--- src/rtl/uart_rx.sv ---
// 8N1 UART receiver with a 16x oversample tick, two-flop input synchroniser and break handling.
// Define UART_RX_PARITY_EN to receive an even parity bit between the data and stop bits.
module uart_rx #(
    parameter int CLK_FREQ   = 50000000,
    parameter int BAUD       = 115200,
    parameter int OVERSAMPLE = 16
) (
    input  logic       clk,
    input  logic       reset,
    input  logic       rx,
    output logic [7:0] rx_data,
    output logic       rx_valid,
    output logic       rx_busy,
    output logic       frame_err,
    output logic       parity_err
);

    localparam int DIV = CLK_FREQ / (BAUD * OVERSAMPLE);
    localparam int DIV_W = (DIV > 1) ? $clog2(DIV) : 1;
    localparam logic [DIV_W-1:0] DIV_MAX = DIV_W'(DIV - 1);

    typedef enum logic [2:0] {
        S_IDLE,
        S_START,
        S_DATA,
`ifdef UART_RX_PARITY_EN
        S_PARITY,
`endif
        S_STOP,
        S_BREAK
    } state_t;

    state_t           state;
    logic [DIV_W-1:0] div_cnt;
    logic             tick;
    logic             sync_q;
    logic             rxs;
    logic [3:0]       s_cnt;
    logic [2:0]       b_cnt;
    logic [7:0]       shreg;
    logic             stop_done;
    logic             stop_ok;
`ifdef UART_RX_PARITY_EN
    logic             par_bit;
    logic             par_err_q;
`endif

    // Free-running divider; never resynchronised to the line.
    assign tick = (div_cnt == DIV_MAX);

    always_ff @(posedge clk) begin
        if (reset) begin
            div_cnt <= '0;
        end else if (tick) begin
            div_cnt <= '0;
        end else begin
            div_cnt <= div_cnt + DIV_W'(1);
        end
    end

    always_ff @(posedge clk) begin
        if (reset) begin
            sync_q <= 1'b1;
            rxs    <= 1'b1;
        end else begin
            sync_q <= rx;
            rxs    <= sync_q;
        end
    end

    assign rx_busy = (state != S_IDLE);

`ifdef UART_RX_PARITY_EN
    assign parity_err = par_err_q;
`else
    assign parity_err = 1'b0;
`endif

    always_ff @(posedge clk) begin
        if (reset) begin
            state     <= S_IDLE;
            s_cnt     <= '0;
            b_cnt     <= '0;
            shreg     <= '0;
            stop_done <= 1'b0;
            stop_ok   <= 1'b0;
            rx_data   <= '0;
            rx_valid  <= 1'b0;
            frame_err <= 1'b0;
`ifdef UART_RX_PARITY_EN
            par_bit   <= 1'b0;
            par_err_q <= 1'b0;
`endif
        end else begin
            rx_valid <= 1'b0;
            case (state)
                S_IDLE: begin
                    if (!rxs) begin
                        state <= S_START;
                        s_cnt <= '0;
                    end
                end

                // Half a bit in: confirm the start bit or reject it as a glitch.
                S_START: begin
                    if (tick) begin
                        if (s_cnt == 4'd7) begin
                            if (!rxs) begin
                                state <= S_DATA;
                                s_cnt <= '0;
                                b_cnt <= '0;
                            end else begin
                                state <= S_IDLE;
                            end
                        end else begin
                            s_cnt <= s_cnt + 4'd1;
                        end
                    end
                end

                S_DATA: begin
                    if (tick) begin
                        if (s_cnt == 4'd15) begin
                            shreg <= {rxs, shreg[7:1]};
                            s_cnt <= '0;
                            if (b_cnt == 3'd7) begin
`ifdef UART_RX_PARITY_EN
                                state <= S_PARITY;
`else
                                state <= S_STOP;
`endif
                            end else begin
                                b_cnt <= b_cnt + 3'd1;
                            end
                        end else begin
                            s_cnt <= s_cnt + 4'd1;
                        end
                    end
                end

`ifdef UART_RX_PARITY_EN
                S_PARITY: begin
                    if (tick) begin
                        if (s_cnt == 4'd15) begin
                            par_bit <= rxs;
                            s_cnt   <= '0;
                            state   <= S_STOP;
                        end else begin
                            s_cnt <= s_cnt + 4'd1;
                        end
                    end
                end
`endif

                // Outputs update one clock after the stop sample; the state leaves a cycle later.
                S_STOP: begin
                    if (stop_done) begin
                        stop_done <= 1'b0;
                        state     <= stop_ok ? S_IDLE : S_BREAK;
                    end else if (tick) begin
                        if (s_cnt == 4'd15) begin
                            rx_valid  <= 1'b1;
                            rx_data   <= shreg;
                            frame_err <= !rxs;
                            stop_ok   <= rxs;
                            stop_done <= 1'b1;
                            s_cnt     <= '0;
`ifdef UART_RX_PARITY_EN
                            par_err_q <= par_bit ^ (^shreg);
`endif
                        end else begin
                            s_cnt <= s_cnt + 4'd1;
                        end
                    end
                end

                // Hold off until the line idles so a break cannot start a new frame.
                S_BREAK: begin
                    if (rxs) begin
                        state <= S_IDLE;
                    end
                end

                default: state <= S_IDLE;
            endcase
        end
    end

endmodule
--- config.mk ---
export PLATFORM = ihp-sg13g2
export DESIGN_NAME = uart_rx
export DESIGN_NICKNAME = d
export VERILOG_FILES = /design/src/rtl/uart_rx.sv
export SDC_FILE = /design/constraint.sdc
export NUM_CORES = 1
export LEC_CHECK = 0
export BUFFER_PORTS_ARGS = -buffer_cell sg13g2_buf_2
export CORE_MARGIN = 22
export CORE_UTILIZATION = 55
export CTS_CLUSTER_SIZE = 7
export DETAILED_ROUTE_END_ITERATION = 6
export GPL_ROUTABILITY_DRIVEN = 0
export GPL_TIMING_DRIVEN = 0
export HOLD_SLACK_MARGIN = 0.05
export PLACE_DENSITY_LB_ADDON = 0.25
export RECOVER_POWER = 50
export SLEW_MARGIN = 30
export SYNTH_ARGS = -nofsm -noshare
export SYNTH_HDL_FRONTEND = slang
export SYNTH_SLANG_ARGS = --single-unit
export TNS_END_PERCENT = 100
--- constraint.sdc ---
create_clock -name clk -period 2.55 [get_ports clk]
set_clock_uncertainty 0.1 [all_clocks]
set_input_delay 0.51 -clock clk [delete_from_list [all_inputs] [get_ports clk]]
set_output_delay 0.51 -clock clk [all_outputs]
set_load 0.02 [all_outputs]
==> summary.md, run 1 <==
| Metric | Value |
|---|---|
| Outcome | finished, final reports clean |
| FP Rows | 20 |
| Die area | 0.0151 mm² |
| Syn Area/Cell | 15.8 µm² |
| Initial antenna violation count | 0 |
| RSZ-0062 raised after global routing | false |
| Synth-to-layout area growth | 16.3% |
| CTS tree | done |
| R2R cell count | 8 |
| Part of the cycle the worst path needs | 76.1% |
| Clk root buf | buf_4 |
| Routed length per placed instance | 19.6 µm |
| FF+latch count, synth | 37 |
| Number of global-route vias before repair | 1595 |
| Tapcells | 0 |
| Nets | 288 |
| Grt total ovfl | 0 |
| Fmax achieved | 515 MHz |
| Slew @ Worst Pin | 0.264 ns |
| Setup TNS | 0 ns |
| Largest net degree at the start of global routing | 9 |
| First-pass GRT wire length | 9310 µm |
| Worst hold path depth | 1 |
| Lkg Pwr | 134 nW |
| CTS H-Tree Depth | 3 |
| ANT nets after route | 0 |
| Later-pin clock latency in the skew report | 0.22 ns |
| Yosys warnings | 1 |
| Compound-Gate Fraction of Synth Area | 13.3% |
| Clk sink count | 37 |
| Hold-fix buffer count after cts | 0 |
| DR pass1 iterations | 4 |
| Post-synthesis sequential area ratio | 53.2% |
| Placed wire-length estimate | 4310 µm |
| Worst vdd rail ir drop | 2.88 mV |
| Critical Path AT | 1.94 ns |
| Pwr dens | 287 mW/mm² |
| Layout cell share with drive strength beyond 1 | 4.55% |
| Hold path start | sync_q |
| R2r startpoint | div_cnt[2] |
| Hold Path Class | flip-flop to flip-flop |
| DP Area | 0.00386 mm² |
| Final hold violation count | 0 |
| Initial DRC count | 110 |
| Post-placement setup slack | 1.01 ns |
| IO Count | 15 |
| Cells resized by post-CTS repair | 0 |
| Post-CTS setup buffers | 0 |
| Post-route cell area | 0.00396 mm² |
| Number of remaining DRC errors | 0 |
| Global-route usage over all layers | 5.48% |
| Final setup fails | 0 |
| Worst setup path class | flip-flop to flip-flop |
| Max-cap violations | 0 |
| Worst Slack Setup Final | 0.610 ns |
| Simple-gate share of the synthesized area | 26.9% |
| Core ar. | 0.00591 mm² |
| Via density per instance | 5.60 |
| Starting Density | 57.6% |
| Critical Path RT | 2.55 ns |
| Ant diodes | 0 |
| Die width | 123 µm |
| Hold WS | 0.189 ns |
| Reg2reg end | b_cnt[0] |
| CTS clk-pin slew, worst paths | 0.04 ns |
| Critical Path Fanout Max | 8 |
| Flop-to-flop setup slack | 0.61 ns |
| Fillcell total | 312 |
| Worst setup SP type | flip-flop |
| Crit. End Element | flip-flop |
| Bufs on Longest Clock Path | 2 |
| Largest family of logic cells by synthesized area | simple AND/OR/NAND/NOR gates |
| Pins over their fanout limit | 0 |
| Headroom to the max-slew limit | 89.5% |
| Post-layout util | 67.0% |
| Cells after Synth | 215 |
| Synth unique cells | 29 |
| WHS Endpoint | rxs |
| Port bufs | 13 |
| Slew Limit Fails | 0 |
| Xor and xnor area share after synthesis | 0.426% |
| Mapped Area | 0.00341 mm² |
| Mux cell area share after synthesis | 2.13% |
| Total CTS buffers | 9 |
| Fin crit period | 1.94 ns |
| Chip Height | 123 µm |
| WL final | 5600 µm |
| Routed vias | 1601 |
==> layer usage <==
layer / GRT usage (%) / up-vias / wire [µm]
Metal5: 0 / - / 0
Metal1: - / 862 / -
Metal4: 0.215 / 0 / 175
Metal2: 14.7 / 702 / 3060
Metal3: 7.89 / 37 / 2360
==> sequential cells by signal (all words and copies together), names as in the netlist <==
name / cells
state: 3
b_cnt: 3
frame_err: 1
sync_q: 1
rxs: 1
rx_data: 8
stop_ok: 1
s_cnt: 4
stop_done: 1
shreg: 8
div_cnt: 5
rx_valid: 1
==> how the worst max path moves through the flow <==
stage / startpoint / end / slack [ns] / cells past startpoint
final: div_cnt[2] / b_cnt[0] / 0.61 / 8
after global routing: div_cnt[2] / b_cnt[0] / 0.46 / 8
after CTS: div_cnt[2] / b_cnt[0] / 1.0 / 8
after detailed placement: div_cnt[2] / b_cnt[0] / 1.01 / 8
after global placement: div_cnt[2] / b_cnt[2] / 1.16 / 6
after floorplan: div_cnt[2] / b_cnt[0] / 1.31 / 7
==> power breakdown <==
part	internal (mW)	switching [mW]
sequential	0.794	0.00843
clock	0.133	0.131
combinational	0.0249	0.0442
total	0.951	0.184
==> cells by family (layout without fill, tap and decap cells) <==
logic type | after synthesis | count (layout)
AND/OR/NAND/NOR | 109 | 109
AO/OA/AOI/OAI | 46 | 46
flip-flops | 37 | 37
buffers and inverters | 16 | 51
multiplexers | 4 | 4
other | 2 | 38
XOR/XNOR | 1 | 1
==> cells in the final DEF, fill, tap and decap left out, types with 2 or more instances in the layout <==
cell type / instances
nand3b_1: 5
buf_2: 2
a21oi_1: 27
nand2_1: 48
tiehi: 37
nor2_1: 19
inv_1: 9
a21o_1: 3
or2_1: 5
nand2b_1: 4
dfrbpq_1: 37
nor2b_1: 7
mux2_1: 4
o21ai_1: 8
a221oi_1: 3
nand3_1: 5
nor3_1: 7
buf_1: 30
a22oi_1: 5
nand4_1: 3
and2_1: 2
buf_4: 9
==> cell type report <==
class                           instances  area (µm²)  area share (%)
Sequential cell                        37        1810            45.8
Multi-Input combinational cell        160        1440            36.4
Tie cell                               38         276            6.96
Timing Repair Buffer                   23         171            4.31
Clock buffer                            9         131            3.30
Buffer                                 10        81.6            2.06
Inverter                                6        32.7           0.825
Clock inverter                          3        16.3           0.412
==> through the flow <==
step	cells	power [mW]
floorplan	251	0.861
global placement	264	0.875
detailed placement	274	0.879
CTS	286	1.14
global route	286	1.17
finish	286	1.14
==> critical path, cell delays in order, from the launching register on <==
cell and delay, ns:
dfrbpq_1 0.23, nand2b_1 0.15, nor3_1 0.23, nand3_1 0.20, or2_2 0.17, dlygate4sd3_1 0.39
buf_1 0.15, mux2_1 0.14, nor2_1 0.06
==> synth_stat cells (all sizes together) <==
cell type | count | area share (%)
a21o | 3 | 1.1
nand4 | 3 | 0.96
and3 | 1 | 0.37
inv | 6 | 0.96
nor3 | 7 | 2.1
and2 | 2 | 0.53
xor2 | 1 | 0.43
nand3b | 5 | 1.9
tiehi | 1 | 0.21
a22oi | 5 | 1.6
nor2 | 20 | 4.5
nand3 | 5 | 1.3
tielo | 1 | 0.21
or2 | 6 | 1.7
buf | 10 | 2.6
nand2b | 4 | 1.2
nand2 | 48 | 10
nor2b | 7 | 1.9
o21ai | 8 | 2.1
dfrbpq | 37 | 53
a221oi | 3 | 1.3
mux2 | 4 | 2.1
a21oi | 27 | 7.2
nor4 | 1 | 0.32
(Power assumes the default switching activity.)
==> inputs of run 2 (changes only) <==
CORE_UTILIZATION = 53   (was 55)
clock period = 1.65 ns   (was 2.55 ns; I/O delays follow)
==> run 2 against run 1 <==
Against the previous run:
- non-clock buffer count grew 1
- clock-buffer cell count is the same
- clock power grew 58%
- register-to-register slack lost 0.50 ns
- sequential power grew 55%
- total power grew 55%
- combinational power grew 53%
- first-iteration DRC count shrank 43%
- hold slack lost 0.021 ns
- via count shrank 0.94%
- setup slack lost 0.50 ns
- critical endpoint unchanged
- largest power group unchanged
==> summary.md, run 2 (synthesis results as in run 1) <==
| Metric | Value |
|---|---|
| Outcome | finished, final reports clean |
| Design Power | 1.76 mW |
| Post-route insts no fill | 287 |
| Fillcell total | 353 |
| Synth-to-layout area growth | 16.7% |
| Fin crit period | 1.54 ns |
| IO Count | 15 |
| Headroom to the max-slew limit | 89.4% |
| Slew @ Worst Pin | 0.266 ns |
| Critical Path RT | 1.66 ns |
| Most frequent cells in the layout | nand2_1, dfrbpq_1, tiehi |
| FP Rows | 21 |
| Setup TNS | 0 ns |
| Initial DRC count | 63 |
| Starting Density | 53.8% |
| Chip Height | 124 µm |
| CTS H-Tree Depth | 3 |
| Part of the cycle the worst path needs | 93.1% |
| ANT nets after route | 0 |
| Number of global-route vias before repair | 1546 |
| Cells resized by post-CTS repair | 0 |
| Port bufs | 13 |
| Final hold violation count | 0 |
| Critical Path AT | 1.54 ns |
| Bufs on Longest Clock Path | 2 |
| Later-pin clock latency in the skew report | 0.22 ns |
| Layout cell share with drive strength beyond 1 | 5.57% |
| Worst setup SP type | flip-flop |
| Clk sink count | 37 |
| Nets | 289 |
| Pwr dens | 443 mW/mm² |
| Largest regs | rx_data (8), shreg (8), div_cnt (5) |
| First-pass GRT wire length | 9370 µm |
| Post-CTS setup buffers | 0 |
| Worst setup path class | flip-flop to flip-flop |
| Ant diodes | 0 |
| Global-route usage over all layers | 5.48% |
| Max-cap violations | 0 |
| Placed wire-length estimate | 4270 µm |
| Final setup fails | 0 |
| Die area | 0.0154 mm² |
| Routed length per placed instance | 19.7 µm |
| Via density per instance | 5.53 |
| Initial antenna violation count | 0 |
| Total CTS buffers | 9 |
| Tapcells | 0 |
| DR pass1 iterations | 4 |
| CTS tree | done |
| Lkg Pwr | 157 nW |
| Core ar. | 0.00633 mm² |
| Hold Path Class | input pin to flip-flop |
| Clk root buf | buf_4 |
| Slew Limit Fails | 0 |
| Hold-fix buffer count after cts | 0 |
| Fmax achieved | 651 MHz |
| Grt total ovfl | 0 |
| Pins over their fanout limit | 0 |
| Most common cell after layout, fill and taps aside | nand2_1 |
| WL final | 5640 µm |
| CTS clk-pin slew, worst paths | 0.04 ns |
| Critical Path Fanout Max | 8 |
| RSZ-0062 raised after global routing | false |
| Largest net degree at the start of global routing | 9 |
| Cells after DPL | 274 |
| Crit. End Element | flip-flop |
| Routed vias | 1586 |
| Worst vdd rail ir drop | 2.13 mV |
| Number of remaining DRC errors | 0 |
| Die width | 124 µm |
## run 2: layout make-up
type	instances	area, µm²	share of cell area [%]
inverters	6	32.7	0.822
tie cells	38	276	6.94
clock buffers	9	131	3.29
flip-flops and latches	37	1810	45.6
clock inverters	3	16.3	0.411
plain buffers	10	72.6	1.83
multi-input cells	160	1460	36.6
repair buffers	24	178	4.47
## run 2: stage by stage
step                      setup WS (ns)  util [%]  cell area [µm²]  hold WS, ns
after floorplan                   0.409         -             3670        0.166
after global placement            0.210      59.8             3780        0.168
after detailed placement         0.0949      61.0             3860        0.176
after CTS                        0.0706      63.3             4000        0.160
after global routing            0.00703      62.9             3980        0.151
final                             0.113      62.9             3980        0.168
## run 2: power breakdown
group	internal (mW)	total [mW]	switching [mW]
registers	1.23	1.24	0.0139
clock network	0.205	0.416	0.210
logic	0.0389	0.106	0.0675
total	1.47	1.76	0.292
## run 2: path summary, 6_finish.rpt
kind | start | endpoint | slack (ns) | depth (start not counted)
worst min-delay path | rx | sync_q | 0.17 | 2
worst max-delay path | div_cnt[2] | b_cnt[0] | 0.11 | 8
worst max register to register | div_cnt[2] | b_cnt[0] | 0.11 | 8
worst min register to register | sync_q | rxs | 0.19 | 1
## run 2: worst max-delay path, stage by stage, from the launching register on
cell      delay [ns]
dfrbpq_1        0.23
nand2b_2        0.16
nor3_2          0.15
nand3_1         0.18
or2_2           0.17
buf_1           0.08
buf_1           0.14
mux2_1          0.15
nor2_1          0.05
## run 2: per-layer routing
| layer | GRT usage [%] | vias to the layer above | wire length, µm |
|---|---|---|---|
| Metal1 | - | 857 | - |
| Metal2 | 14.3 | 690 | 3050 |
| Metal3 | 8.38 | 39 | 2410 |
| Metal4 | 0 | 0 | 181 |
| Metal5 | 0 | - | 0 |
==> inputs of run 3 (changes only) <==
CELL_PAD_IN_SITES_DETAIL_PLACEMENT = 1   (was default)
CELL_PAD_IN_SITES_GLOBAL_PLACEMENT = 1   (was default)
CORE_UTILIZATION = 43   (was 53)
clock period = 1.3 ns   (was 1.65 ns; I/O delays follow)
==> run 3 against run 2 <==
Against the previous run:
- the run now ends with negative setup slack unresolved
- hold slack worse by 0.069 ns
- combinational power up 46%
- via count up 4.2%
- core utilization down 7.1 points
- final cell count up 7.3%
- sequential power up 27%
==> summary.md, run 3 (synthesis results as in run 1) <==
| Metric | Value |
|---|---|
| Outcome | complete, but fails checks |
| Failing checks | negative setup slack |
| Post-placement setup slack | -0.291 ns |
| Starting Density | 44.1% |
| Placed wire-length estimate | 4790 µm |
| R2r startpoint | div_cnt[2] |
| Die area | 0.0177 mm² |
| Worst setup SP type | flip-flop |
| Later-pin clock latency in the skew report | 0.23 ns |
| Die width | 133 µm |
| Post-route insts no fill | 308 |
| WL final | 6910 µm |
| Global-route usage over all layers | 5.39% |
| Crit. End Element | flip-flop |
| Headroom to the max-slew limit | 90.6% |
| Final hold violation count | 0 |
| Worst Slack Setup Final | -0.00642 ns |
| Total CTS buffers | 9 |
| Cells after DPL | 274 |
| Flop-to-flop setup slack | -0.006 ns |
| Number of remaining DRC errors | 0 |
| Nets | 310 |
| Critical Path Fanout Max | 4 |
| RSZ-0062 raised after global routing | true |
| Fin crit period | 1.31 ns |
| Hold path start | rx |
| Largest net degree at the start of global routing | 9 |
| CTS clk-pin slew, worst paths | 0.04 ns |
| Routed length per placed instance | 22.4 µm |
| Buf+Inv Stages, Crit Path | 1 |
| Clk root buf | buf_4 |
| Design Power | 2.27 mW |
| Delay-heaviest family, CP | compound AO/OA/AOI/OAI gates |
| Hold-fix buffer count after cts | 0 |
| Port bufs | 13 |
| Pins over their fanout limit | 0 |
| Initial antenna violation count | 0 |
| Worst vdd rail ir drop | 6.38 mV |
| Final setup fails | 2 |
| Multi-input gate area | 0.00154 mm² |
| CP peak stage delay | 0.19 ns |
| Number of global-route vias before repair | 1708 |
| Worst setup path class | flip-flop to flip-flop |
| CTS H-Tree Depth | 3 |
| Layout cell share with drive strength beyond 1 | 17.9% |
| CP Launch Point | div_cnt[2] |
| Critical Path AT | 1.31 ns |
| Fillcell total | 547 |
| Critical path, cell by cell | nand2b_2 > nor3_2 > buf_1 > nand3b_1 > a22oi_1 > a21o_1 > a21oi_1 |
| Setup TNS | -0.00654 ns |
| Initial DRC count | 90 |
| FF/Latch Area | 0.00183 mm² |
| Part of the cycle the worst path needs | 100% |
| Grt total ovfl | 0 |
| Bufs on Longest Clock Path | 2 |
| First-pass GRT wire length | 10500 µm |
| Fmax achieved | 765 MHz |
| CTS tree | done |
| Slew @ Worst Pin | 0.237 ns |
| Slew Limit Fails | 0 |
| Largest regs | rx_data (8), shreg (8), div_cnt (5) |
| Hold Path Class | input pin to flip-flop |
| IO Count | 15 |
| Synth-to-layout area growth | 26.4% |
| Lkg Pwr | 199 nW |
| Critical Path RT | 1.31 ns |
| Max-cap violations | 0 |
| Clk sink count | 37 |
| Via density per instance | 5.37 |
| Pwr dens | 527 mW/mm² |
| Most common cell after layout, fill and taps aside | buf_1 |
| DR pass1 iterations | 4 |
| Chip Height | 133 µm |
| Tapcells | 0 |
| Routed vias | 1653 |
| Ant diodes | 0 |
| CP max stage cell | dfrbpq_2 |
| Most frequent cells in the layout | buf_1, nand2_1, tiehi |
| ANT nets after route | 0 |
| FP Rows | 23 |
| Core ar. | 0.00772 mm² |
run 3: worst paths after layout:
check                  end  cells after the start
setup / recovery  state[0]                      7
hold / removal      sync_q                      2
setup reg to reg  state[0]                      7
hold reg to reg        rxs                      1
run 3: layout make-up:
cell class / count / area share, %
Sequential cell: 37 / 42.5
Tie cell: 38 / 6.41
Multi-Input combinational cell: 160 / 35.7
Clock inverter: 3 / 0.379
Timing Repair Buffer: 46 / 9.32
Buffer: 9 / 1.94
Clock buffer: 9 / 3.04
Inverter: 6 / 0.759
run 3: timing repair:
action,4_1_cts,5_1_grt
endpoints found under the setup margin,25,26
setup buffers,11,13
gates resized for setup,17,27
pin swaps,8,14
gates cloned,0,0
run 3: where the power goes:
group / switching (mW) / internal [mW]
clock network: 0.275 / 0.261
registers: 0.0171 / 1.56
logic: 0.0968 / 0.0583
run 3: per-stage QoR:
stage                     area [µm²]  util [%]  hold WS (ns)
after floorplan                 3670         -         0.166
after global routing            4300      55.7        0.0853
after detailed placement        3860      50.0         0.179
after global placement          3780      49.0         0.178
final                           4300      55.7        0.0987
after CTS                       4130      53.5        0.0880
run 3: metal layers:
layer   wire (µm)  track usage, %  vias up  part of all wire [%]
Metal4         30               0        0                  0.43
Metal2       4020            13.9      742                    58
Metal3       2860            8.36       10                    41
Metal1          -               -      901                     -
Metal5          0               0        -                     0
